This run uses the ASAP7 PDK with modified .lib files. The gates' delay, capacitance and power values were changed, so the results differ from those of the original ASAP7. The other PDK files (.lef, .gds, wire RC) are unchanged.

`src/rtl/cia_interrupt_ctrl_pkg.sv`:
```
// ---------------------------------------------------------------------------
// cia_interrupt_ctrl_pkg
//   Shared types and constants for the CIA interrupt control register block.
//
//   model_t     : chip model selector (MOS6526 / MOS8521)
//   reg4_t      : register address type
//   reg8_t      : register data type
//   icr_src_t   : full-width (7 bit) interrupt source vector
//   latch_op_t  : {clear, set} request applied to the IR / IRQ latch
//   ICR_ADDR    : default register address of the ICR
//   lowest_set(): index of the lowest set bit of an icr_src_t (0 when none)
// ---------------------------------------------------------------------------
package cia_interrupt_ctrl_pkg;

    typedef enum logic {
        MOS6526 = 1'b0,
        MOS8521 = 1'b1
    } model_t;

    typedef logic [3:0] reg4_t;
    typedef logic [7:0] reg8_t;
    typedef logic [6:0] icr_src_t;

    // Encoding is {clr, ir_set}; the latch update decodes it directly.
    typedef enum logic [1:0] {
        OP_HOLD = 2'b00,
        OP_SET  = 2'b01,
        OP_CLR  = 2'b10,
        OP_RACE = 2'b11
    } latch_op_t;

    localparam reg4_t ICR_ADDR = 4'hD;

    // Lowest index wins; an empty vector yields 0 (qualified by a separate
    // valid bit at the use site).
    function automatic logic [2:0] lowest_set(input icr_src_t v);
        logic [2:0] id;
        logic       found;
        id    = '0;
        found = 1'b0;
        for (int unsigned i = 0; i < 7; i++) begin
            if (v[i] && !found) begin
                id    = i[2:0];
                found = 1'b1;
            end
        end
        return id;
    endfunction

endpackage

```
`src/rtl/cia_interrupt_ctrl_src_delay.sv`:
```
// ---------------------------------------------------------------------------
// cia_src_delay
//   Parametrised-depth shift register for interrupt source pulses, advanced
//   once per phi2 cycle. DEPTH = 0 degenerates to a straight wire.
//
//   i_clk  : system clock
//   i_res  : synchronous active-high reset, clears every stage
//   i_en   : shift enable (phi2 rising-edge strobe)
//   i_d    : source pulses entering the pipe
//   o_q    : pipe tail (i_d delayed by DEPTH enabled cycles)
// ---------------------------------------------------------------------------
module cia_src_delay #(
    parameter int unsigned DEPTH = 1,
    parameter int unsigned WIDTH = 5
) (
    input  logic             i_clk,
    input  logic             i_res,
    input  logic             i_en,
    input  logic [WIDTH-1:0] i_d,
    output logic [WIDTH-1:0] o_q
);

    generate
        if (DEPTH == 0) begin : g_bypass
            logic w_unused;
            assign w_unused = i_clk ^ i_res ^ i_en;
            assign o_q      = i_d;
        end else begin : g_pipe
            logic [WIDTH-1:0] r_pipe [DEPTH];

            always_ff @(posedge i_clk) begin
                if (i_res) begin
                    for (int unsigned k = 0; k < DEPTH; k++) begin
                        r_pipe[k] <= '0;
                    end
                end else if (i_en) begin
                    r_pipe[0] <= i_d;
                    for (int unsigned k = 1; k < DEPTH; k++) begin
                        r_pipe[k] <= r_pipe[k-1];
                    end
                end
            end

            assign o_q = r_pipe[DEPTH-1];
        end
    endgenerate

endmodule

```
`src/rtl/cia_interrupt_ctrl.sv`:
```
// ---------------------------------------------------------------------------
// cia_interrupt_ctrl
//   CIA interrupt control register (ICR): latches up to 7 interrupt sources
//   into flags, gates them with a set/clear-written mask, drives the /IRQ
//   pad, returns the ICR read value and reports the lowest pending source.
//
//   i_clk        : system clock
//   i_res        : synchronous active-high reset
//   i_model      : chip model (MOS6526 uses the source delay pipe)
//   i_phi2_up    : one-clk strobe at phi2 rising edge
//   i_phi2_dn    : one-clk strobe at phi2 falling edge
//   i_rd / i_we  : bus read / write cycle
//   i_addr       : register address
//   i_data       : write data (bit 7 = set/clear, bits N_SRC-1:0 = mask bits)
//   i_sources    : interrupt source pulses
//   o_regs       : ICR read value {ir, zeros, flags}
//   o_irq_n      : /IRQ pad, active low
//   o_irq_id     : lowest pending-and-enabled source index (0 when none)
//   o_irq_id_vld : any (flags & mask) bit set
// ---------------------------------------------------------------------------
module cia_interrupt_ctrl
    import cia_interrupt_ctrl_pkg::*;
#(
    parameter int unsigned N_SRC        = 5,
    parameter int unsigned DELAY_6526   = 1,
    parameter bit          LOSE_ON_READ = 1'b0,
    parameter logic [3:0]  ICR_ADDR     = cia_interrupt_ctrl_pkg::ICR_ADDR
) (
    input  logic             i_clk,
    input  logic             i_res,
    input  model_t           i_model,
    input  logic             i_phi2_up,
    input  logic             i_phi2_dn,
    input  logic             i_rd,
    input  logic             i_we,
    input  logic [3:0]       i_addr,
    input  logic [7:0]       i_data,
    input  logic [N_SRC-1:0] i_sources,
    output logic [7:0]       o_regs,
    output logic             o_irq_n,
    output logic [2:0]       o_irq_id,
    output logic             o_irq_id_vld
);

    logic             w_addr_hit;
    logic [N_SRC-1:0] w_src_tail;
    logic [N_SRC-1:0] w_src_eff;
    logic             w_clr;
    logic [N_SRC-1:0] w_flags;
    logic [N_SRC-1:0] w_pend;
    logic             w_ir_set;
    logic             w_ir;
    logic             w_irq;
    icr_src_t         w_flags_ext;
    icr_src_t         w_pend_ext;
    logic             w_unused;

    logic             r_rd_flags;
    logic [N_SRC-1:0] r_mask;
    logic [N_SRC-1:0] r_flags_q;
    logic             r_ir_q;
    logic             r_irq_q;

    // Only bit 7 and the low N_SRC data bits carry meaning.
    assign w_unused   = ^i_data;
    assign w_addr_hit = (i_addr == ICR_ADDR);

    // -----------------------------------------------------------------------
    // Source delay (6526 only). The pipe keeps running under either model so
    // a model change takes effect immediately without a flush.
    // -----------------------------------------------------------------------
    cia_src_delay #(
        .DEPTH (DELAY_6526),
        .WIDTH (N_SRC)
    ) u_src_delay (
        .i_clk (i_clk),
        .i_res (i_res),
        .i_en  (i_phi2_up),
        .i_d   (i_sources),
        .o_q   (w_src_tail)
    );

    assign w_src_eff = (i_model == MOS6526) ? w_src_tail : i_sources;

    // -----------------------------------------------------------------------
    // Read-clear strobe: one full phi2 cycle, from one phi2_dn to the next.
    // -----------------------------------------------------------------------
    always_ff @(posedge i_clk) begin
        if (i_res) begin
            r_rd_flags <= 1'b0;
        end else if (i_phi2_dn) begin
            r_rd_flags <= i_rd && w_addr_hit;
        end
    end

    assign w_clr = r_rd_flags | i_res;

    // -----------------------------------------------------------------------
    // Flags: combinational next value from the registered previous value.
    // Reset forces them clear regardless of the set/clear priority.
    // -----------------------------------------------------------------------
    always_comb begin
        w_flags = r_flags_q;
        if (i_res) begin
            w_flags = '0;
        end else if (LOSE_ON_READ) begin
            w_flags = w_clr ? '0 : (r_flags_q | w_src_eff);
        end else begin
            w_flags = w_src_eff | (w_clr ? '0 : r_flags_q);
        end
    end

    always_ff @(posedge i_clk) begin
        if (i_res) begin
            r_flags_q <= '0;
        end else begin
            r_flags_q <= w_flags;
        end
    end

    // -----------------------------------------------------------------------
    // Mask: bit 7 selects set (1) or clear (0) of the addressed bits.
    // -----------------------------------------------------------------------
    always_ff @(posedge i_clk) begin
        if (i_res) begin
            r_mask <= '0;
        end else if (i_phi2_dn && i_we && w_addr_hit) begin
            if (i_data[7]) begin
                r_mask <= r_mask | i_data[N_SRC-1:0];
            end else begin
                r_mask <= r_mask & ~i_data[N_SRC-1:0];
            end
        end
    end

    assign w_pend   = w_flags & r_mask;
    assign w_ir_set = |w_pend;

    // -----------------------------------------------------------------------
    // IR / IRQ latch. Outputs follow the current request combinationally;
    // the state only advances on phi2_up. On a coincident set and clear the
    // read value keeps IR set while the pad is released.
    // -----------------------------------------------------------------------
    always_comb begin
        w_ir  = r_ir_q;
        w_irq = r_irq_q;
        case (latch_op_t'({w_clr, w_ir_set}))
            OP_HOLD: begin
                w_ir  = r_ir_q;
                w_irq = r_irq_q;
            end
            OP_SET: begin
                w_ir  = 1'b1;
                w_irq = 1'b1;
            end
            OP_CLR: begin
                w_ir  = 1'b0;
                w_irq = 1'b0;
            end
            OP_RACE: begin
                w_ir  = 1'b1;
                w_irq = 1'b0;
            end
            default: begin
                w_ir  = r_ir_q;
                w_irq = r_irq_q;
            end
        endcase
    end

    always_ff @(posedge i_clk) begin
        if (i_res) begin
            r_ir_q  <= 1'b0;
            r_irq_q <= 1'b0;
        end else if (i_phi2_up) begin
            r_ir_q  <= w_ir;
            r_irq_q <= w_irq;
        end
    end

    // -----------------------------------------------------------------------
    // Read value and debug index, widened to the full 7-bit source field.
    // -----------------------------------------------------------------------
    always_comb begin
        w_flags_ext              = '0;
        w_flags_ext[N_SRC-1:0]   = w_flags;
        w_pend_ext               = '0;
        w_pend_ext[N_SRC-1:0]    = w_pend;
    end

    assign o_regs       = {w_ir, w_flags_ext};
    assign o_irq_n      = ~w_irq;
    assign o_irq_id     = lowest_set(w_pend_ext);
    assign o_irq_id_vld = w_ir_set;

endmodule

```
`config.mk`:
```
export PLATFORM = asap7
export DESIGN_NAME = cia_interrupt_ctrl
export DESIGN_NICKNAME = d
export VERILOG_FILES = /design/src/rtl/cia_interrupt_ctrl_pkg.sv /design/src/rtl/cia_interrupt_ctrl_src_delay.sv /design/src/rtl/cia_interrupt_ctrl.sv
export SDC_FILE = /design/constraint.sdc
export NUM_CORES = 1
export LEC_CHECK = 0
export BC_NLDM_LIB_FILES = /design/modified/asap7sc7p5t_AO_RVT_FF_nldm_211120.lib /design/modified/asap7sc7p5t_INVBUF_RVT_FF_nldm_220122.lib /design/modified/asap7sc7p5t_OA_RVT_FF_nldm_211120.lib /design/modified/asap7sc7p5t_SIMPLE_RVT_FF_nldm_211120.lib /design/modified/asap7sc7p5t_SEQ_RVT_FF_nldm_220123.lib
export BUFFER_PORTS_ARGS = -buffer_cell BUFx2_ASAP7_75t_R
export CAP_MARGIN = 20
export CORE_ASPECT_RATIO = 1.4
export CORE_MARGIN = 1.5
export CORE_UTILIZATION = 28
export CORNER = BC
export CTS_CLUSTER_SIZE = 30
export DETAILED_ROUTE_END_ITERATION = 10
export PLACE_DENSITY_LB_ADDON = 0.08
export SETUP_SLACK_MARGIN = 15.0
export SLEW_MARGIN = 40
export SYNTH_ARGS = -nofsm -noshare
export SYNTH_HDL_FRONTEND = slang
export SYNTH_SLANG_ARGS = --single-unit
```
`constraint.sdc`:
```
# times in ps, capacitances in fF
create_clock -name i_clk -period 220 [get_ports i_clk]
set_clock_uncertainty 5 [all_clocks]
set_input_delay 44 -clock i_clk [delete_from_list [all_inputs] [get_ports i_clk]]
set_output_delay 44 -clock i_clk [all_outputs]
set_load 1 [all_outputs]
```
`asap7_excerpts/config.mk`:
```
# Excerpt of asap7/config.mk
# The design's config.mk overrides what is set with ?=.
export DONT_USE_CELLS          = *x1p*_ASAP7* *xp*_ASAP7*
export DONT_USE_CELLS          += SDF* ICG*
export MIN_ROUTING_LAYER       ?= M2
export MIN_CLK_ROUTING_LAYER   ?= M4
export MAX_ROUTING_LAYER       ?= M7
```
`asap7_excerpts/tech.lef`:
```
# Excerpt of asap7/lef/asap7_tech_1x_201209.lef
LAYER M2
  TYPE ROUTING ;
  DIRECTION HORIZONTAL ;
  WIDTH 0.018 ;
  PITCH 0.045 0.036 ;
END M2
LAYER M3
  TYPE ROUTING ;
  DIRECTION VERTICAL ;
  PITCH 0.036 ;
  WIDTH 0.018 ;
END M3
LAYER M4
  TYPE ROUTING ;
  DIRECTION HORIZONTAL ;
  PITCH 0.048 ;
  WIDTH 0.024 ;
END M4
LAYER M5
  TYPE ROUTING ;
  DIRECTION VERTICAL ;
  PITCH 0.048 ;
  WIDTH 0.024 ;
END M5
LAYER M6
  TYPE ROUTING ;
  DIRECTION HORIZONTAL ;
  PITCH 0.064 ;
  WIDTH 0.032 ;
END M6
LAYER M7
  TYPE ROUTING ;
  DIRECTION VERTICAL ;
  PITCH 0.064 ;
  WIDTH 0.032 ;
  TYPE ROUTING ;
  DIRECTION VERTICAL ;
END M7
# Excerpt of asap7/lef/asap7sc7p5t_28_R_1x_220121a.lef
SITE asap7sc7p5t
  CLASS CORE ;
  SIZE 0.054 BY 0.270 ;
END asap7sc7p5t
```
`asap7_excerpts/setRC.tcl`:
```
# Excerpt of asap7/setRC.tcl
# kohm/um and fF/um, for estimates until the routed wires are extracted.
set_layer_rc -layer M2 -resistance 4.62311E-02 -capacitance 1.84542E-01
set_layer_rc -layer M3 -resistance 3.63251E-02 -capacitance 1.53955E-01
set_layer_rc -layer M4 -resistance 2.03083E-02 -capacitance 1.89434E-01
set_layer_rc -layer M5 -resistance 1.93005E-02 -capacitance 1.71593E-01
set_layer_rc -layer M6 -resistance 1.18619E-02 -capacitance 1.76146E-01
set_layer_rc -layer M7 -resistance 1.25311E-02 -capacitance 1.47030E-01
set_wire_rc -signal -resistance 3.23151E-02 -capacitance 1.73323E-01
set_wire_rc -clock -resistance 5.13971E-02 -capacitance 1.44549E-01
```
`asap7_excerpts/modified/cells.lib`:
```
/* modified .lib: these are not the original PDK's values */
/* Excerpt of the modified library that the flow read. Cells: for some kinds of gate, the type with
   the most instances after synthesis of run 1. Some cells of the worst setup path after layout of
   run 1 are included. Delay tables are given for some arcs of that path, cut to the rows and
   columns near its slews and loads. Where several tables fit an arc's edges, the slowest sets its
   delay; tables that set no delay on this path are left out. Further tables are examples, with
   their first few index points only. All files have the units and conditions of the first. Other
   cells, attributes and tables are omitted. */
/* /design/modified/asap7sc7p5t_AO_RVT_FF_nldm_211120.lib (modified) */
library (asap7sc7p5t_AO_RVT_FF_nldm_211120) {
  delay_model : table_lookup;
  capacitive_load_unit (1,ff);
  leakage_power_unit : "1pW";
  time_unit : "1ps";
  voltage_unit : "1V";
  input_threshold_pct_fall : 50;
  input_threshold_pct_rise : 50;
  nom_voltage : 0.77;
  output_threshold_pct_fall : 50;
  output_threshold_pct_rise : 50;
  slew_lower_threshold_pct_fall : 10;
  slew_lower_threshold_pct_rise : 10;
  slew_upper_threshold_pct_fall : 90;
  slew_upper_threshold_pct_rise : 90;
  lu_table_template (delay_template_7x7_x1) {
    variable_1 : input_net_transition;
    variable_2 : total_output_net_capacitance;
  }
  cell (AO21x1_ASAP7_75t_R) {
    area : 0.08748;
    leakage_power () {
      value : 168.131;
    }
    pin (Y) {
      direction : output;
      function : "(A1 * A2) + (B)";
      max_capacitance : 46.08;
    }
    pin (A1) {
      direction : input;
      capacitance : 0.558007;
    }
    pin (A2) {
      direction : input;
      capacitance : 0.570756;
    }
    pin (B) {
      direction : input;
      capacitance : 0.571017;
    }
  }
  cell (AO21x2_ASAP7_75t_R) {
    area : 0.10206;
    pin (Y) {
      direction : output;
      function : "(A1 * A2) + (B)";
      max_capacitance : 92.16;
      timing () {
        related_pin : "A1";
        timing_sense : positive_unate;
        timing_type : combinational;
        cell_rise (delay_template_7x7_x1) {
          index_1 ("10, 20, 40");
          index_2 ("1.44, 2.88, 5.76");
          values ( \
            "18.7706, 21.7567, 26.8957", \
            "20.8288, 23.8091, 28.9499", \
            "23.8461, 26.8786, 32.1243" \
          );
        }
      }
    }
    pin (A1) {
      direction : input;
      capacitance : 0.557672;
    }
    pin (A2) {
      direction : input;
      capacitance : 0.572002;
    }
    pin (B) {
      direction : input;
      capacitance : 0.57223;
    }
  }
  cell (AO221x2_ASAP7_75t_R) {
    area : 0.16038;
    pin (Y) {
      direction : output;
      function : "(A1 * A2) + (B1 * B2) + (C)";
      max_capacitance : 92.16;
      timing () {
        related_pin : "A2";
        timing_sense : positive_unate;
        timing_type : combinational;
        when : "(A1 * B1 * !B2 * !C)";
        cell_fall (delay_template_7x7_x1) {
          index_1 ("20, 40, 80");
          index_2 ("2.88, 5.76");
          values ( \
            "37.1994, 42.8001", \
            "40.9165, 46.554", \
            "46.6493, 52.4593" \
          );
        }
      }
    }
    pin (A1) {
      direction : input;
      capacitance : 0.47155;
    }
    pin (A2) {
      direction : input;
      capacitance : 0.440486;
    }
    pin (B1) {
      direction : input;
      capacitance : 0.513566;
    }
    pin (B2) {
      direction : input;
      capacitance : 0.483418;
    }
    pin (C) {
      direction : input;
      capacitance : 0.480598;
    }
  }
  cell (AOI22x1_ASAP7_75t_R) {
    area : 0.1458;
    pin (Y) {
      direction : output;
      function : "(!A1 * !B1) + (!A1 * !B2) + (!A2 * !B1) + (!A2 * !B2)";
      max_capacitance : 46.08;
      timing () {
        related_pin : "A2";
        timing_sense : negative_unate;
        timing_type : combinational;
        when : "(A1 * !B1 * B2)";
        cell_rise (delay_template_7x7_x1) {
          index_1 ("10, 20, 40");
          index_2 ("1.44, 2.88");
          values ( \
            "13.7956, 18.2671", \
            "17.2936, 21.9745", \
            "22.2094, 28.2623" \
          );
        }
      }
    }
    pin (A1) {
      direction : input;
      capacitance : 1.07902;
    }
    pin (A2) {
      direction : input;
      capacitance : 1.20146;
    }
    pin (B1) {
      direction : input;
      capacitance : 0.992871;
    }
    pin (B2) {
      direction : input;
      capacitance : 1.1237;
    }
  }
}
/* /design/modified/asap7sc7p5t_INVBUF_RVT_FF_nldm_220122.lib (modified) */
library (asap7sc7p5t_INVBUF_RVT_FF_nldm_211120) {
  lu_table_template (delay_template_7x7_x1) {
    variable_1 : input_net_transition;
    variable_2 : total_output_net_capacitance;
  }
  cell (BUFx2_ASAP7_75t_R) {
    area : 0.0729;
    leakage_power () {
      value : 139.166;
    }
    pin (Y) {
      direction : output;
      function : "A";
      max_capacitance : 92.16;
    }
    pin (A) {
      direction : input;
      capacitance : 0.715532;
    }
  }
  cell (BUFx3_ASAP7_75t_R) {
    area : 0.08748;
    pin (Y) {
      direction : output;
      function : "A";
      max_capacitance : 92.16;
      timing () {
        related_pin : "A";
        timing_sense : positive_unate;
        timing_type : combinational;
        cell_rise (delay_template_7x7_x1) {
          index_1 ("5, 10");
          index_2 ("1.44, 2.88");
          values ( \
            "13.8029, 15.7921", \
            "15.6221, 17.5853" \
          );
        }
      }
    }
    pin (A) {
      direction : input;
      capacitance : 0.859956;
    }
  }
  cell (INVx1_ASAP7_75t_R) {
    area : 0.04374;
    leakage_power () {
      value : 63.2754;
    }
    pin (Y) {
      direction : output;
      function : "!A";
      max_capacitance : 46.08;
      timing () {
        related_pin : "A";
        timing_sense : negative_unate;
        timing_type : combinational;
        cell_rise (delay_template_7x7_x1) {
          index_1 ("5, 10");
          index_2 ("0.72, 1.44, 2.88");
          values ( \
            "4.94214, 6.82132, 10.5011", \
            "6.34855, 8.42151, 12.0847" \
          );
        }
      }
    }
    pin (A) {
      direction : input;
      capacitance : 0.793111;
    }
  }
}
/* /design/modified/asap7sc7p5t_OA_RVT_FF_nldm_211120.lib (modified) */
library (asap7sc7p5t_OA_RVT_FF_nldm_211120) {
  lu_table_template (delay_template_7x7_x1) {
    variable_1 : input_net_transition;
    variable_2 : total_output_net_capacitance;
  }
  power_lut_template (power_template_7x7_x1) {
    variable_1 : input_transition_time;
    variable_2 : total_output_net_capacitance;
  }
  cell (OA211x2_ASAP7_75t_R) {
    area : 0.11664;
    leakage_power () {
      value : 199.963;
    }
    pin (Y) {
      direction : output;
      function : "(A1 * B * C) + (A2 * B * C)";
      max_capacitance : 92.16;
      timing () {
        related_pin : "A1";
        timing_sense : positive_unate;
        timing_type : combinational;
        cell_rise (delay_template_7x7_x1) {
          index_1 ("5, 10");
          index_2 ("1.44, 2.88, 5.76");
          values ( \
            "17.8103, 20.464, 24.847", \
            "19.1164, 21.6821, 26.0861" \
          );
        }
      }
      internal_power () {
        related_pin : "C";
        when : "(!A1 * A2 * B)";
        rise_power (power_template_7x7_x1) {
          index_1 ("5, 10, 20");
          index_2 ("1.44, 2.88, 5.76");
          values ( \
            "0.420856, 0.431858, 0.448791", \
            "0.416953, 0.427582, 0.444662", \
            "0.412109, 0.421089, 0.426326" \
          );
        }
      }
    }
    pin (A1) {
      direction : input;
      capacitance : 0.476226;
    }
    pin (A2) {
      direction : input;
      capacitance : 0.501969;
    }
    pin (B) {
      direction : input;
      capacitance : 0.384575;
    }
    pin (C) {
      direction : input;
      capacitance : 0.39359;
    }
  }
}
/* /design/modified/asap7sc7p5t_SIMPLE_RVT_FF_nldm_211120.lib (modified) */
library (asap7sc7p5t_SIMPLE_RVT_FF_nldm_250407) {
  lu_table_template (delay_template_7x7) {
    variable_1 : input_net_transition;
    variable_2 : total_output_net_capacitance;
  }
  power_lut_template (power_template_7x7) {
    variable_1 : input_transition_time;
    variable_2 : total_output_net_capacitance;
  }
  cell (AND2x2_ASAP7_75t_R) {
    area : 0.08748;
    cell_leakage_power : 105.098;
    leakage_power () {
      value : 105.098;
    }
    pin (Y) {
      direction : output;
      function : "(A * B)";
      max_capacitance : 92.16;
    }
    pin (A) {
      direction : input;
      capacitance : 0.508974;
    }
    pin (B) {
      direction : input;
      capacitance : 0.51931;
    }
  }
  cell (AND3x2_ASAP7_75t_R) {
    area : 0.10206;
    pin (Y) {
      direction : output;
      function : "(A * B * C)";
      max_capacitance : 92.16;
      timing () {
        related_pin : "C";
        timing_sense : positive_unate;
        timing_type : combinational;
        cell_rise (delay_template_7x7) {
          index_1 ("20, 40, 80");
          index_2 ("1.44, 2.88, 5.76, 11.52");
          values ( \
            "15.2988, 17.2612, 20.513, 26.1536", \
            "16.6471, 18.6474, 21.9562, 27.6489", \
            "18.7369, 20.7918, 24.1441, 29.9" \
          );
        }
      }
    }
    pin (A) {
      direction : input;
      capacitance : 0.588713;
    }
    pin (B) {
      direction : input;
      capacitance : 0.551102;
    }
    pin (C) {
      direction : input;
      capacitance : 0.580966;
    }
  }
  cell (NAND2x1_ASAP7_75t_R) {
    area : 0.08748;
    cell_leakage_power : 94.9296;
    leakage_power () {
      value : 94.9296;
    }
    pin (Y) {
      direction : output;
      function : "(!A) + (!B)";
      max_capacitance : 46.08;
      timing () {
        related_pin : "A";
        timing_sense : negative_unate;
        timing_type : combinational;
        cell_rise (delay_template_7x7) {
          index_1 ("5, 10, 20");
          index_2 ("0.72, 1.44, 2.88");
          values ( \
            "7.75494, 9.7572, 13.6493", \
            "9.39398, 11.4082, 15.3268", \
            "12.2943, 14.6909, 18.764" \
          );
        }
      }
      internal_power () {
        related_pin : "B";
        rise_power (power_template_7x7) {
          index_1 ("5, 10, 20");
          index_2 ("0.72, 1.44, 2.88");
          values ( \
            "0.266762, 0.291657, 0.314435", \
            "0.243302, 0.264902, 0.290024", \
            "0.235009, 0.24793, 0.265265" \
          );
        }
      }
    }
    pin (A) {
      direction : input;
      capacitance : 0.992662;
    }
    pin (B) {
      direction : input;
      capacitance : 0.994106;
    }
  }
  cell (NOR2x1_ASAP7_75t_R) {
    area : 0.08748;
    cell_leakage_power : 88.5347;
    leakage_power () {
      value : 88.5347;
    }
    pin (Y) {
      direction : output;
      function : "(!A * !B)";
      max_capacitance : 46.08;
      timing () {
        related_pin : "A";
        timing_sense : negative_unate;
        timing_type : combinational;
        cell_rise (delay_template_7x7) {
          index_1 ("5, 10, 20");
          index_2 ("0.72, 1.44, 2.88");
          values ( \
            "7.41358, 9.47765, 13.5147", \
            "8.74522, 10.8752, 14.9324", \
            "10.4608, 13.0003, 17.5085" \
          );
        }
      }
    }
    pin (A) {
      direction : input;
      capacitance : 1.32912;
    }
    pin (B) {
      direction : input;
      capacitance : 1.34711;
    }
  }
  cell (OR2x2_ASAP7_75t_R) {
    area : 0.08748;
    cell_leakage_power : 144.179;
    leakage_power () {
      value : 144.179;
    }
    pin (Y) {
      direction : output;
      function : "(A) + (B)";
      max_capacitance : 92.16;
      timing () {
        related_pin : "A";
        timing_sense : positive_unate;
        timing_type : combinational;
        cell_rise (delay_template_7x7) {
          index_1 ("5, 10, 20");
          index_2 ("1.44, 2.88, 5.76");
          values ( \
            "13.7124, 15.9734, 19.9595", \
            "15.2106, 17.4659, 21.4593", \
            "18.0345, 20.2896, 24.2724" \
          );
        }
      }
    }
    pin (A) {
      direction : input;
      capacitance : 0.729131;
    }
    pin (B) {
      direction : input;
      capacitance : 0.726493;
    }
  }
  cell (TIELOx1_ASAP7_75t_R) {
    area : 0.04374;
    cell_leakage_power : 2.97949;
    leakage_power () {
      value : 2.97949;
    }
    pin (L) {
      direction : output;
      function : "0";
    }
  }
}
/* /design/modified/asap7sc7p5t_SEQ_RVT_FF_nldm_220123.lib (modified) */
library (asap7sc7p5t_SEQ_RVT_FF_nldm_220123) {
  lu_table_template (delay_template_7x7) {
    variable_1 : input_net_transition;
    variable_2 : total_output_net_capacitance;
  }
  power_lut_template (passive_power_template_7x1) {
    variable_1 : input_transition_time;
  }
  cell (DFFHQNx1_ASAP7_75t_R) {
    area : 0.2916;
    leakage_power () {
      value : 299.889;
    }
    pin (QN) {
      direction : output;
      function : "IQN";
      max_capacitance : 46.08;
    }
    pin (CLK) {
      direction : input;
      capacitance : 0.490689;
      internal_power () {
        when : "(!D * !QN)";
        fall_power (passive_power_template_7x1) {
          index_1 ("5, 10, 20");
          values ( \
            "0.759136, 0.753008, 0.747554" \
          );
        }
      }
    }
    pin (D) {
      direction : input;
      capacitance : 0.584069;
    }
    ff (IQN,IQNN) {
      clocked_on : "CLK";
      next_state : "!D";
    }
  }
  cell (DFFHQNx2_ASAP7_75t_R) {
    area : 0.30618;
    pin (QN) {
      direction : output;
      function : "IQN";
      max_capacitance : 92.16;
      timing () {
        related_pin : "CLK";
        timing_sense : non_unate;
        timing_type : rising_edge;
        cell_fall (delay_template_7x7) {
          index_1 ("20, 40");
          index_2 ("2.88, 5.76, 11.52");
          values ( \
            "33.7896, 38.3558, 45.2096", \
            "36.5559, 41.1193, 47.972" \
          );
        }
      }
    }
    pin (CLK) {
      direction : input;
      capacitance : 0.490641;
    }
    pin (D) {
      direction : input;
      capacitance : 0.58426;
    }
    ff (IQN,IQNN) {
      clocked_on : "CLK";
      next_state : "!D";
    }
  }
}
```
(results with the modified .lib)
After elaboration in Yosys (flattened, before gate mapping). Memories as Yosys holds them, arrays and structs flattened. Cells that the tools add are included.

Bits in registers: 13. Output and inout bits: 13. Word-level logic and storage cells: 54. Input port bits: 24. Bits in writable memories: 5. Memories kept: 1.

Memory list: u_src_delay.g_pipe.r_pipe (depth 1, bits a word 5, read ports 1, clocked after memory_dff 0, wr ports 1, line cia_interrupt_ctrl_src_delay.sv:29) `logic [WIDTH-1:0] r_pipe [DEPTH];`.

Equal/unequal tests: 4. Bitwise logic cells: 7. Multiplexer cells: 21. Reductions and logical operators: 16.

Operator list (number): $mux 5 (5); $mux 1 (11); $and 5x5->5 (2); $or 5x5->5 (2); $reduce_or 5->1 (2); $mux 3 (3); $logic_and 1x1->1 (7); $pmux 1 s3 (2); $not 5->5 (1); $eq 2x2->1 const B (2); $eq 4x4->1 const B (1); $logic_not 1->1 (4); $reduce_or 2->1 (2); $eq 2x1->1 const B (1); $logic_not 2->1 (1); $not 1->1 (1); $or 1x1->1 (1).

Longest topological paths before layout. Gate-level depths: netlist of run 1.

Depth in word-level cells: 18. Gate-level depth with buffers: 7. Depth with buffers taken out: 5.

Modules after synthesis. Synthesis of run 1 repeated with hierarchy kept, for this count alone.

Cells, all modules: 122. Area, all modules: 14.770 µm².

Modules (own cells, without submodules): cia_interrupt_ctrl (cells each 96, area an instance 11.489 µm², instances 1, sequential area each 3.791 µm²); cia_src_delay (cells each 26, area an instance 3.280 µm², instances 1, sequential area each 1.458 µm²).

Least setup slack after synthesis of run 1. Ideal clock, no wire load.

Path type: input to output. Start point: in i_model. End point: out o_regs[7]. Setup slack: 5.2 ps. Required time: 171.0 ps. Arrival time: 165.8 ps. Cell stages on the path: 7. Buffers on the path: 2. Cells stage by stage: BUFx6f -> NOR2x1 -> AO221x2 -> AOI22x1 -> AND3x2 -> OAI21x1 -> BUFx2.

Word-level cells in the longest chain between the ends: 8. Elaborated cells on any way between the ends: 11. Those cells by class: eq/ne (3); mux (3); bitwise (2); reduce/logical (3).

RTL lines: from (decl) (line cia_interrupt_ctrl.sv:31) `input model_t i_model,`; $mux 5 (*) (line cia_interrupt_ctrl.sv:83) `assign w_src_eff = (i_model == MOS6526) ? w_src_tail : i_sources;`; $or 5x5->5 (*) (line cia_interrupt_ctrl.sv:109) `w_flags = w_src_eff | (w_clr ? '0 : r_flags_q);`; $mux 5 (*) (line cia_interrupt_ctrl.sv:104) `if (i_res) begin`; $and 5x5->5 (*) (line cia_interrupt_ctrl.sv:136) `assign w_pend = w_flags & r_mask;`; $reduce_or 5->1 (*) (line cia_interrupt_ctrl.sv:137) `assign w_ir_set = |w_pend;`; $eq 2x2->1 or $eq 2x1->1 (tied branches) (line cia_interrupt_ctrl.sv:147) `case (latch_op_t'({w_clr, w_ir_set}))`; $reduce_or 2->1 (no line); $pmux 1 s3 (*) (line cia_interrupt_ctrl.sv:147); to (decl) (line cia_interrupt_ctrl.sv:39) `output logic [7:0] o_regs,`.

Mark *: on every way between the ends. The rest lies on a longest branch, timed or not.

Final worst setup path of run 1.
Start point: reg r_rd_flags. End point: out o_irq_n.

Word-level cells in the longest chain between the ends: 10. Elaborated cells on any way between the ends: 13. Those cells by class: eq/ne (3); mux (3); bitwise (4); reduce/logical (3).

RTL lines: from (decl) (line cia_interrupt_ctrl.sv:58) `logic r_rd_flags;`; from (signal assigned) (line cia_interrupt_ctrl.sv:92) `r_rd_flags <= i_rd && w_addr_hit;`; $or 1x1->1 (*) (line cia_interrupt_ctrl.sv:96) `assign w_clr = r_rd_flags | i_res;`; $mux 5 (line cia_interrupt_ctrl.sv:109); $or 5x5->5 (line cia_interrupt_ctrl.sv:109); $mux 5 (line cia_interrupt_ctrl.sv:104); $and 5x5->5 (line cia_interrupt_ctrl.sv:136); $reduce_or 5->1 (line cia_interrupt_ctrl.sv:137); $eq 2x2->1 (line cia_interrupt_ctrl.sv:147); $reduce_or 2->1 (no line); $pmux 1 s3 (*) (line cia_interrupt_ctrl.sv:147); $not 1->1 (*) (line cia_interrupt_ctrl.sv:192) `assign o_irq_n = ~w_irq;`; to (decl) (line cia_interrupt_ctrl.sv:40) `output logic o_irq_n,`.

Marked as above.

The excerpt's cells in the synthesized netlist of run 1.
Instances and area: DFFHQNx1 (number 18, area of all instances 5.249 µm²); NAND2x1 (number 15, area of all instances 1.312 µm²); INVx1 (number 13, area of all instances 0.569 µm²); OA211x2 (number 11, area of all instances 1.283 µm²); NOR2x1 (number 11, area of all instances 0.962 µm²); AND2x2 (number 9, area of all instances 0.787 µm²); AO21x1 (number 6, area of all instances 0.525 µm²); BUFx2 (number 6, area of all instances 0.437 µm²); AO221x2 (number 3, area of all instances 0.481 µm²); AOI22x1 (number 2, area of all instances 0.292 µm²); AND3x2 (number 1, area of all instances 0.102 µm²); AO21x2 (number 1, area of all instances 0.102 µm²); BUFx3 (number 1, area of all instances 0.087 µm²); OR2x2 (number 1, area of all instances 0.087 µm²); TIELOx1 (number 1, area of all instances 0.044 µm²); other types (11) (number 14, area of all instances 1.779 µm²); total (number 113, area of all instances 14.099 µm²).

Cell delays on the worst setup path of the routed design of run 1. Loads are pin plus wire capacitance. Wire resistance can move a delay away from a plain table lookup.

Path type: register to output. Launch clock arrival: 39.4 ps.

Arcs: DFFHQNx2 (pins CLK->QN, edge in and out rise->fall, wire delay to the input 0.0 ps, input slew 24.2 ps, output load 5.59 fF, arc delay 38.1 ps, output arrival 77.5 ps); AO221x2 (pins A2->Y, edge in and out fall->fall, wire delay to the input 0.8 ps, input slew 20.9 ps, output load 3.70 fF, arc delay 38.7 ps, output arrival 117.1 ps); AOI22x1 (pins A2->Y, edge in and out fall->rise, wire delay to the input 0.6 ps, input slew 19.9 ps, output load 2.85 fF, arc delay 21.7 ps, output arrival 139.4 ps); AND3x2 (pins C->Y, edge in and out rise->rise, wire delay to the input 0.3 ps, input slew 30.5 ps, output load 3.79 fF, arc delay 18.9 ps, output arrival 158.5 ps); AO21x2 (pins A1->Y, edge in and out rise->rise, wire delay to the input 0.3 ps, input slew 12.2 ps, output load 1.00 fF, arc delay 18.3 ps, output arrival 177.1 ps); BUFx3 (pins A->Y, edge in and out rise->rise, wire delay to the input 0.1 ps, input slew 8.5 ps, output load 1.17 fF, arc delay 14.7 ps, output arrival 191.8 ps).

Arrival time: 192.0 ps. Required time: 171.0 ps. Setup slack: -21.0 ps.

(results with the modified .lib)
==> impl_metrics.py, run 1 <==
metrics = {
    "run_status": {
        "run_status": "complete, but fails checks",
        "violations": "setup timing",
    },
    "clock_network": {
        "ctsRootBufferMaster": "BUFx2",
        "cts_tree": "done",
        "htree_levels": 1,
        "clk_pin_slew_worst_paths_ps": 26,
        "cts_inserted_buffers": 3,
        "clockBufferDepth": 2,
        "clock-sinks": 18,
        "clk_latency_ps": 39,
    },
    "placed_design": {
        "routabilityCongestion": 0.498,
        "dp_hpwl_um": 256,
        "dp_cells": 203,
        "dp_slack_ps": -30.5,
        "numPortBuffers": 32,
        "placed_cell_area_sq_um": 18.1,
    },
    "synthesis": {
        "avgSynthCellArea_sq_um": 0.125,
        "synth_compound_area_share_pct": 26.7,
        "synth_most_common_cell": "DFFHQNx1",
        "synth_area_sq_um": 14.1,
        "ys_seq_elements": 18,
        "synthAdderAreaFrac_pct": 0,
        "syn_inst": 113,
        "ys.flop_type": "DFFHQNx1",
        "synth_simple_gate_area_share_pct": 27.0,
        "synth_comb_area_leader": "simple AND/OR/NAND/NOR gates",
        "synth_area_leaders": "DFFHQNx1, NAND2x1, OA211x2",
        "synth.distinct_cells": 26,
        "async_flop_share_pct": 0,
        "ys_seq_area_share_pct": 37.2,
        "yosysTopAreaCell": "DFFHQNx1",
        "yosys_warnings": 1,
        "yosys-top-cells-count": "DFFHQNx1, NAND2x1, INVx1",
        "netlist.area_leader.share_pct": 37.2,
        "synth_xor_area_share_pct": 0,
    },
    "timing": {
        "fin_setup_tns_ps": -79.9,
        "period_needed_ps": 241,
        "rsz0062_at_grt": "true",
        "slew_violations": 0,
        "relSlewSlack_pct": 79.7,
        "fin_crit_sh_pct": 110,
        "max_freq_mhz": 4150,
        "hold_violations": 0,
        "worst_slew_pin_slew_ps": 65.0,
        "setup_viol": 6,
        "fin_ws_ps": -21.0,
    },
    "detailed_routing": {
        "wl_um": 308,
        "drc": 0,
        "first_pass_iters": 4,
        "ant_nets": 0,
        "post_drt_wl_per_cell_um": 1.45,
        "vias": 1105,
        "drt-initial-drc-count": 28,
        "vias_per_cell": 5.19,
    },
    "die": {
        "core_sq_um": 48.1,
        "die_w_um": 9.00,
        "initial_utilization_pct": 29.3,
        "boundaryPins": 37,
        "die_h_um": 11.4,
        "dieArea_sq_um": 103,
        "rows": 30,
    },
    "global_route": {
        "use_m2_pct": 7.00,
        "overflow": 0,
        "m4_usage_pct": 2.09,
        "grt_pass1_vias": 1145,
        "track_usage_pct": 3.89,
        "grt_pass1_wl_um": 489,
        "grt.busiest_layer": "M3",
        "m3_usage_pct": 7.43,
        "grt_max_degree": 14,
    },
    "critical_path": {
        "r2r_cells": 5,
        "endpoint_kind": "primary output",
        "critPathKind": "reg -> out",
        "rr_startpoint": "r_rd_flags$_SDFFE_PP0P_",
        "worstPathRequired_ps": 171,
        "arrival_ps": 192,
        "start_kind": "flop",
        "worstSetupStartpoint": "r_rd_flags$_SDFFE_PP0P_",
        "cp_max_fo": 7,
    },
    "hold_path": {
        "min_from": "i_sources[1]",
        "hold_path_class": "in -> reg",
        "hold_depth": 2,
    },
    "run": {
        "drv_cap": 0,
    },
    "finish": {
        "final_cells": 213,
        "diodes": 0,
        "post-route-util_pct": 39.9,
        "drive_above_1_share_pct": 51.0,
        "n_fill_cell": 272,
        "final_area_sq_um": 19.2,
        "areaGrowthSynthToFinish_pct": 36.1,
        "multiInputGateArea_sq_um": 7.68,
        "regArea_sq_um": 5.26,
        "nNetsFinal": 179,
    },
    "power_and_ir_drop": {
        "powerDensity_nw_per_um2": 14400,
        "power_leakage_nw": 20.5,
        "ir_worst_vdd_mv": 2.80,
    },
}
[flip-flops by register name, indices dropped and copies added, names as in the netlist]
signal                     cells
r_mask                         5
r_ir_q                         1
u_src_delay.g_pipe.r_pipe      5
r_flags_q                      5
r_irq_q                        1
r_rd_flags                     1
[power by group]
part | switching, W | internal (W)
Combinational | 0.0000255 | 0.0000495
Clock | 0.0000367 | 0.0000264
Sequential | 0.00000329 | 0.000134
[worst max-delay path, stage by stage, from the launching register on]
cell      delay, ps
DFFHQNx2         38
AO221x2          39
AOI22x1          22
AND3x2           19
AO21x2           18
BUFx3            15
[layer usage]
layer / wire, um / vias up
M1: - / 464
M2: 112 / 556
M3: 143 / 62
M4: 27 / 23
M5: 25 / 0
M6: 0 / 0
M7: 0 / -
[layout by cell type (no fill, tap or decap)]
master / n
AO32x1: 1
AND2x4: 2
DFFHQNx1: 17
AO221x1: 1
AO21x2: 1
AOI22x1: 2
AOI21x1: 1
AND5x1: 2
AO221x2: 3
NAND2x1: 15
BUFx6f: 2
INVx1: 13
TIELOx1: 2
AND2x2: 7
AO21x1: 6
AOI211x1: 1
BUFx3: 18
OAI21x1: 1
BUFx2: 27
AOI221x1: 1
OR3x1: 1
OA21x2: 2
OA211x2: 11
DFFHQNx2: 1
OR2x2: 1
AND3x2: 1
AND4x2: 2
NOR2x1: 11
[cell families (layout without fill, tap and decap cells)]
group / Yosys count / in the layout
buffers and inverters: 21 / 60
AND/OR/NAND/NOR: 42 / 42
flip-flops: 18 / 18
AO/OA/AOI/OAI: 31 / 31
other: 1 / 2
[cell type report]
| type | instances | area share, % |
|---|---|---|
| well taps | 60 | 9.12 |
| flip-flops and latches | 18 | 27.4 |
| repair buffers | 44 | 18.8 |
| inverters | 13 | 2.96 |
| tie cells | 2 | 0.456 |
| clock buffers | 3 | 1.14 |
| multi-input cells | 73 | 40.0 |
[final timing paths]
| check | slack [ps] | endpoint |
|---|---|---|
| setup / recovery | -21 | o_irq_n |
| hold / removal | 22 | u_src_delay.g_pipe.r_pipe[0][1]$_SDFFCE_PN0P_ |
| hold reg to reg | 25 | r_irq_q$_SDFFE_PP0P_ |
| setup reg to reg | 66 | r_ir_q$_SDFFE_PP0P_ |
[metrics by stage]
step / power [W] / hold slack, ps
floorplan: 0.000188 / 22.9
global placement: 0.000210 / 23.9
detailed placement: 0.000210 / 24.2
CTS: 0.000278 / 20.9
global route: 0.000284 / 19.3
finish: 0.000275 / 21.8
[timing repair]
| action | CTS | global route |
|---|---|---|
| hold buffers | 0 | 0 |
| pin swaps | 8 | 1 |
| setup buffers | 7 | 0 |
| gates resized for setup | 12 | 0 |
| endpoints found under the setup margin | 8 | 8 |
Power figures use the tool's default switching activity.
==> inputs of run 2 (changes only) <==
--- a/config.mk
+++ b/config.mk
@@ -5,6 +5,7 @@
 export SDC_FILE = /design/constraint.sdc
 export NUM_CORES = 1
 export LEC_CHECK = 0
+export ABC_AREA = 1
 export BC_NLDM_LIB_FILES = /design/modified/asap7sc7p5t_AO_RVT_FF_nldm_211120.lib /design/modified/asap7sc7p5t_INVBUF_RVT_FF_nldm_220122.lib /design/modified/asap7sc7p5t_OA_RVT_FF_nldm_211120.lib /design/modified/asap7sc7p5t_SIMPLE_RVT_FF_nldm_211120.lib /design/modified/asap7sc7p5t_SEQ_RVT_FF_nldm_220123.lib
 export BUFFER_PORTS_ARGS = -buffer_cell BUFx2_ASAP7_75t_R
 export CAP_MARGIN = 20
@@ -16,7 +17,7 @@
 export DETAILED_ROUTE_END_ITERATION = 10
 export PLACE_DENSITY_LB_ADDON = 0.08
 export SETUP_SLACK_MARGIN = 15.0
-export SLEW_MARGIN = 40
+export SLEW_MARGIN = 10
 export SYNTH_ARGS = -nofsm -noshare
 export SYNTH_HDL_FRONTEND = slang
 export SYNTH_SLANG_ARGS = --single-unit
(results with the modified .lib)
==> run 2 against run 1 <==
The flow still finishes with violations (setup timing). Via count down 1.7%. Register-to-register slack got worse by 12 ps. Synthesized area rose by 6.6%. Largest power group unchanged. Setup slack better by 14 ps. Total power decreased by 2.6%. Count of clock-buffer cells in the layout is the same. Wire length fell by 5.5%. Global-route usage shrank 0.31 points. Largest cell class unchanged. First-iteration DRC count decreased by 32%. Non-clock buffer count is 2 lower. Die area is 4.6% higher.
==> impl_metrics.py, run 2 <==
metrics = {
    "critical_path": {
        "cp_max_fo": 4,
        "max_stage_delay_ps": 42,
        "worstSetupStartpoint": "r_rd_flags$_SDFFE_PP0P_",
        "endpoint_kind": "primary output",
        "rr_startpoint": "r_rd_flags$_SDFFE_PP0P_",
        "arrival_ps": 178,
        "crit_chain": "BUFx6f -> AND3x1 -> OAI21x1 -> AND2x4 -> AND2x4 -> AND3x1 -> INVx1 -> BUFx3",
        "worstPathRequired_ps": 171,
        "crit_slowest_cell": "DFFHQNx2",
        "path_buf_inv": 3,
        "crit_family": "simple AND/OR/NAND/NOR gates",
        "start_kind": "flop",
        "critPathKind": "reg -> out",
    },
    "finish": {
        "diodes": 0,
        "nNetsFinal": 198,
        "final_cells": 234,
        "areaGrowthSynthToFinish_pct": 36.9,
        "multiInputGateArea_sq_um": 8.11,
        "final_common_cell": "INVx1",
        "reg_top3": "r_flags_q: 5 flops, r_mask: 5 flops, u_src_delay.g_pipe.r_pipe: 5 flops",
        "n_fill_cell": 284,
        "final_area_sq_um": 20.6,
        "final_cell_mix": "INVx1, BUFx2, BUFx3",
        "regArea_sq_um": 5.26,
        "drive_above_1_share_pct": 42.4,
        "post-route-util_pct": 39.9,
    },
    "synthesis": {
        "netlist.area_leader.share_pct": 34.9,
        "ys_seq_area_share_pct": 34.9,
        "avgSynthCellArea_sq_um": 0.115,
        "yosysTopAreaCell": "DFFHQNx1",
        "synth.distinct_cells": 20,
        "async_flop_share_pct": 0,
        "synth_area_leaders": "DFFHQNx1, NAND2x1, INVx1",
        "synth_area_sq_um": 15.0,
        "ys_seq_elements": 18,
        "yosys-top-cells-count": "INVx1, NAND2x1, DFFHQNx1",
        "syn_inst": 131,
        "ys.flop_type": "DFFHQNx1",
        "synth_most_common_cell": "INVx1",
        "yosys_warnings": 1,
    },
    "timing": {
        "hold_violations": 0,
        "fin_setup_tns_ps": -11.4,
        "setup_viol": 2,
        "whs_ps": 19.0,
        "period_needed_ps": 227,
        "fin_crit_sh_pct": 103,
        "worst_slew_pin_slew_ps": 37.0,
        "rsz0062_at_grt": "true",
        "relSlewSlack_pct": 88.4,
        "max_freq_mhz": 4410,
        "fin_ws_ps": -6.91,
        "slew_violations": 0,
    },
    "clock_network": {
        "htree_levels": 1,
        "ctsRootBufferMaster": "BUFx2",
        "clk_pin_slew_worst_paths_ps": 27,
        "cts_hold_buf": 0,
        "clk_latency_ps": 40,
        "clock-sinks": 18,
        "cts_tree": "done",
        "clockBufferDepth": 2,
        "cts_inserted_buffers": 3,
    },
    "run": {
        "drv_cap": 0,
    },
    "power_and_ir_drop": {
        "seqPwrFrac_pct": 50.8,
        "p_int_w": 0.000200,
        "power_frac_comb_pct": 25.4,
        "switching_share_pct": 25.7,
        "power_leakage_nw": 21.7,
        "power.switching_w": 0.0000689,
        "ir_worst_vdd_mv": 2.64,
        "pwr-share-clk_pct": 23.8,
        "powerDensity_nw_per_um2": 13000,
    },
    "die": {
        "boundaryPins": 37,
        "initial_utilization_pct": 29.2,
        "core_sq_um": 51.5,
        "die_h_um": 11.7,
        "die_w_um": 9.19,
        "dieArea_sq_um": 107,
        "rows": 31,
    },
    "global_route": {
        "track_usage_pct": 3.58,
        "grt_pass1_vias": 1090,
        "overflow": 0,
        "grt_max_degree": 13,
        "grt_pass1_wl_um": 496,
    },
    "detailed_routing": {
        "vias_per_cell": 4.64,
        "vias": 1086,
        "drc": 0,
        "drt-initial-drc-count": 19,
        "wl_um": 291,
        "ant_nets": 0,
        "post_drt_wl_per_cell_um": 1.24,
        "first_pass_iters": 2,
    },
    "run_status": {
        "violations": "setup timing",
        "run_status": "complete, but fails checks",
    },
    "hold_path": {
        "min_from": "i_sources[2]",
        "hold_path_class": "in -> reg",
    },
    "placed_design": {
        "dp_cells": 229,
        "placed_cell_area_sq_um": 19.5,
        "routabilityCongestion": 0.505,
        "dp_hpwl_um": 255,
        "numPortBuffers": 32,
    },
}
==> run 2: cell types whose count changed after synthesis, sizes merged, moves of 2 or more <==
cell,change
OAI21,+5
NOR2,-7
INV,+22
NAND3,+8
AO221,-4
AND3,+8
AOI22,-2
NAND2,+6
OA211,-6
BUF,-3
AO22,+6
AO21,-5
AND4,-2
==> run 2: final cells by class <==
cell class                 instances  share of cell area (%)
tap                               62                    8.79
timing repair buffer              42                    16.7
tie                                2                   0.425
sequential                        18                    25.6
clock buffer                       3                    1.06
multi-input combinational         72                    39.4
inverter                          35                    8.08
==> run 2: cell families (layout without fill, tap and decap cells) <==
kind of cell / count (synthesis) / after routing / synth area share (%)
flops: 18 / 18 / 34.9
simple gates: 52 / 52 / 35.6
compound gates: 20 / 20 / 15.6
other cells: 1 / 2 / 0.291
buf+inv: 40 / 80 / 13.6
==> run 2: stage by stage <==
stage | worst slack [ps] | power [W]
3_3_place_gp | -11.8 | 0.000204
2_1_floorplan | 15.8 | 0.000181
3_5_place_dp | -12.0 | 0.000204
4_1_cts | -9.39 | 0.000270
6_report | -6.91 | 0.000268
5_1_grt | -13.7 | 0.000276
==> run 2: layer usage <==
metal | share of wire (%) | global-route usage [%] | wire length [um]
M4 | 9.3 | 1.75 | 27
M2 | 40 | 7.26 | 117
M6 | 0 | 0 | 0
M7 | 0 | 0 | 0
M3 | 45 | 7.00 | 131
M5 | 4.8 | 1.44 | 14
==> run 2: what timing repair did <==
action                                  CTS  global route
gates resized for setup                  24             0
gates cloned                              0             0
setup buffers                             3             0
endpoints found under the setup margin   10            10
pin swaps                                13             4
==> run 2: worst register-to-register path, stage by stage (launching register included) <==
cell      delay [ps]
DFFHQNx2          41
BUFx6f            20
INVx2              6
OAI21x1           12
NAND3x1           14
NAND3x2           17
OAI21x1           10
BUFx3             17
BUFx3             14
OAI21x1            7
==> run 2: final timing paths <==
kind,cells after the start,slack [ps],end
min,2,19,u_src_delay.g_pipe.r_pipe[0][2]$_SDFFCE_PN0P_
max,8,-7,o_regs[7]
min reg2reg,3,34,r_ir_q$_SDFFE_PP0P_
max reg2reg,9,54,r_irq_q$_SDFFE_PP0P_
==> run 2: power groups by stage <==
stage	Sequential, W	Combinational, W	Clock (W)
after floorplan	0.000141	0.0000396	0
after global placement	0.000141	0.0000626	0
after detailed placement	0.000141	0.0000630	0
after CTS	0.000137	0.0000688	0.0000652
after global routing	0.000137	0.0000715	0.0000673
final	0.000136	0.0000682	0.0000638
==> inputs of run 3 (changes only) <==
--- a/config.mk
+++ b/config.mk
@@ -20,4 +20,6 @@
 export SLEW_MARGIN = 10
 export SYNTH_ARGS = -nofsm -noshare
 export SYNTH_HDL_FRONTEND = slang
+export SYNTH_HIERARCHICAL = 1
+export SYNTH_MINIMUM_KEEP_SIZE = 0
 export SYNTH_SLANG_ARGS = --single-unit
(results with the modified .lib)
==> run 3 against run 2 <==
The flow still finishes with violations (setup timing). Core utilization is 1.4 points lower. Design area rose by 7.2%. Global-route usage is 0.057 points higher. Non-clock buffer count decreased by 1. Sequential cell count is the same. Clock power increased by 33%. Wire length increased by 7.6%. Synthesized cell count grew 9.2%. Die area is 6.0% higher. First-iteration DRC count stayed put. Critical path type unchanged. Critical endpoint unchanged.
==> impl_metrics.py, run 3 <==
metrics = {
    "power_and_ir_drop": {
        "power_leakage_nw": 22.2,
        "powerDensity_nw_per_um2": 13700,
        "power.total_w": 0.000303,
        "ir_worst_vdd_mv": 2.24,
    },
    "placed_design": {
        "routabilityCongestion": 0.519,
        "placed_cell_area_sq_um": 21.0,
        "numPortBuffers": 32,
        "dp_hpwl_um": 269,
    },
    "critical_path": {
        "cp_max_fo": 6,
        "arrival_ps": 179,
        "worstSetupStartpoint": "r_rd_flags$_SDFFE_PP0P_",
        "endpoint_kind": "primary output",
        "critPathKind": "reg -> out",
        "worstPathRequired_ps": 171,
        "path_buf_inv": 2,
        "start_kind": "flop",
        "rrSetupSlack_ps": 70,
        "crit_slowest_cell": "DFFHQNx2",
        "crit_family": "simple AND/OR/NAND/NOR gates",
        "cp_common_cell": "NAND3x1",
        "max_stage_delay_ps": 44,
        "rr_startpoint": "r_rd_flags$_SDFFE_PP0P_",
        "crit_chain": "NAND2x2 -> NAND3x1 -> NAND3x1 -> AND2x2 -> AND2x4 -> AND3x4 -> INVx2 -> BUFx3",
    },
    "global_route": {
        "track_usage_pct": 3.63,
        "overflow": 0,
        "grt_max_degree": 13,
        "grt_pass1_wl_um": 532,
        "grt_pass1_vias": 1224,
    },
    "hold_path": {
        "min_from": "i_sources[2]",
        "hold_path_class": "in -> reg",
    },
    "finish": {
        "final_area_sq_um": 22.0,
        "diodes": 0,
        "drive_above_1_share_pct": 42.9,
        "post-route-util_pct": 38.5,
        "regArea_sq_um": 5.26,
        "reg_top3": "r_flags_q: 5 flops, r_mask: 5 flops, u_src_delay/g_pipe.r_pipe: 5 flops",
        "final_common_cell": "INVx1",
        "multiInputGateArea_sq_um": 9.42,
        "areaGrowthSynthToFinish_pct": 35.1,
        "n_fill_cell": 296,
        "nNetsFinal": 209,
        "final_cell_mix": "INVx1, NAND2x1, BUFx2",
    },
    "die": {
        "dieArea_sq_um": 114,
        "core_sq_um": 57.3,
        "die_h_um": 12.0,
        "die_w_um": 9.45,
        "initial_utilization_pct": 28.5,
        "boundaryPins": 37,
        "rows": 33,
    },
    "detailed_routing": {
        "drc": 0,
        "m2_length_um": 121,
        "first_pass_iters": 2,
        "m4_length_um": 21,
        "vias": 1127,
        "ant_nets": 0,
        "m3_length_um": 154,
        "vias_per_cell": 4.51,
        "wl_um": 313,
        "post_drt_wl_per_cell_um": 1.25,
        "drt-initial-drc-count": 19,
    },
    "timing": {
        "worst_slew_pin_slew_ps": 56.0,
        "setup_viol": 5,
        "fin_ws_ps": -7.84,
        "max_freq_mhz": 4390,
        "relSlewSlack_pct": 82.5,
        "rsz0062_at_grt": "true",
        "hold_violations": 0,
        "period_needed_ps": 228,
        "slew_violations": 0,
        "fin_crit_sh_pct": 104,
    },
    "synthesis": {
        "syn_inst": 143,
        "synth_most_common_cell": "INVx1",
        "yosys_warnings": 33,
        "yosysTopAreaCell": "DFFHQNx1",
        "avgSynthCellArea_sq_um": 0.114,
        "async_flop_share_pct": 0,
        "ys_seq_area_share_pct": 32.2,
        "synth.distinct_cells": 22,
        "netlist.area_leader.share_pct": 32.2,
        "synth_area_sq_um": 16.3,
        "yosys-top-cells-count": "INVx1, NAND2x1, DFFHQNx1",
        "ys_seq_elements": 18,
        "synth_area_leaders": "DFFHQNx1, NAND2x1, NAND3x1",
        "ys.flop_type": "DFFHQNx1",
    },
    "run_status": {
        "run_status": "complete, but fails checks",
        "violations": "setup timing",
    },
    "clock_network": {
        "clk_pin_slew_worst_paths_ps": 27,
        "ctsRootBufferMaster": "BUFx2",
        "clockBufferDepth": 2,
        "cts_tree": "done",
        "cts_inserted_buffers": 3,
        "htree_levels": 1,
        "clock-sinks": 18,
        "clk_latency_ps": 41,
    },
    "run": {
        "drv_cap": 0,
    },
}
## run 3: cell types whose count changed after synthesis, sizes merged
cell / before / now
NAND2: 21 / 36
NAND3: 8 / 14
AO22: 6 / 1
NOR2: 4 / 1
AO21: 2 / 0
INV: 35 / 37
OAI21: 6 / 4
AND2: 9 / 8
AND3: 9 / 8
AND4: 0 / 1
AOI21: 0 / 1
OA21: 1 / 2
## run 3: repair_timing
| item | in CTS | in global routing |
|---|---|---|
| hold buffers | 0 | 0 |
| setup buffers | 0 | 1 |
| gates cloned | 0 | 0 |
| endpoints found under the setup margin | 10 | 11 |
| pin swaps | 10 | 4 |
| gates resized for setup | 21 | 3 |
| endpoints found under the hold margin | 0 | 0 |
## run 3: per-stage QoR
| stage | hold WS, ps | instances | setup slack, ps | TNS (ps) |
|---|---|---|---|---|
| detailed placement | 33.2 | 246 | -9.67 | -21.5 |
| global placement | 33.0 | 246 | -9.46 | -20.4 |
| floorplan | 31.7 | 144 | 33.6 | 0 |
| global route | 18.7 | 250 | -16.7 | -72.6 |
| CTS | 19.3 | 250 | -11.4 | -39.3 |
| finish | 20.3 | 250 | -7.84 | -24.4 |
## run 3: logic make-up (layout without fill, tap and decap cells)
kind of cell | after synthesis | count (layout) | share of synthesized area (%)
other | 1 | 2 | 0.268
buffers and inverters | 42 | 82 | 13.0
AND/OR/NAND/NOR | 69 | 69 | 45.4
AO/OA/AOI/OAI | 13 | 13 | 9.20
flip-flops | 18 | 18 | 32.2
## run 3: layout make-up
cell class	count	area share (%)
Inverter	37	7.94
Tap cell	66	8.73
Timing Repair Buffer	41	14.8
Clock buffer	4	1.52
Multi-Input combinational cell	82	42.7
Tie cell	2	0.397
Sequential cell	18	23.9
## run 3: final timing paths
kind	to	cells after the start
worst min register to register	r_flags_q[4]$_SDFF_PP0_	3
worst max-delay path	o_regs[7]	8
worst min-delay path	u_src_delay/g_pipe.r_pipe[0][2]$_SDFFCE_PN0P_	3
worst max register to register	r_ir_q$_SDFFE_PP0P_	8
## run 3: worst reg2reg max path: stages, from the launching register on
cell and delay (ps):
DFFHQNx2 43, NAND2x2 10, NAND3x1 16, NAND3x1 11
AND2x2 13, AND2x4 11, AND3x4 12, BUFx3 14
AOI21x1 9
## run 3: per-layer routing
metal / vias to the layer above / share of wire, % / track usage (%)
M1: 511 / - / -
M2: 555 / 39 / 6.82
M3: 43 / 49 / 7.64
M4: 18 / 6.7 / 1.48
M5: 0 / 4.8 / 1.68
M6: 0 / 0 / 0
M7: - / 0 / 0
## run 3: power breakdown
| part | switching [W] | total, W | internal (W) |
|---|---|---|---|
| Sequential | 0.00000225 | 0.000137 | 0.000135 |
| Clock | 0.0000394 | 0.0000846 | 0.0000452 |
| Combinational | 0.0000375 | 0.0000815 | 0.0000440 |
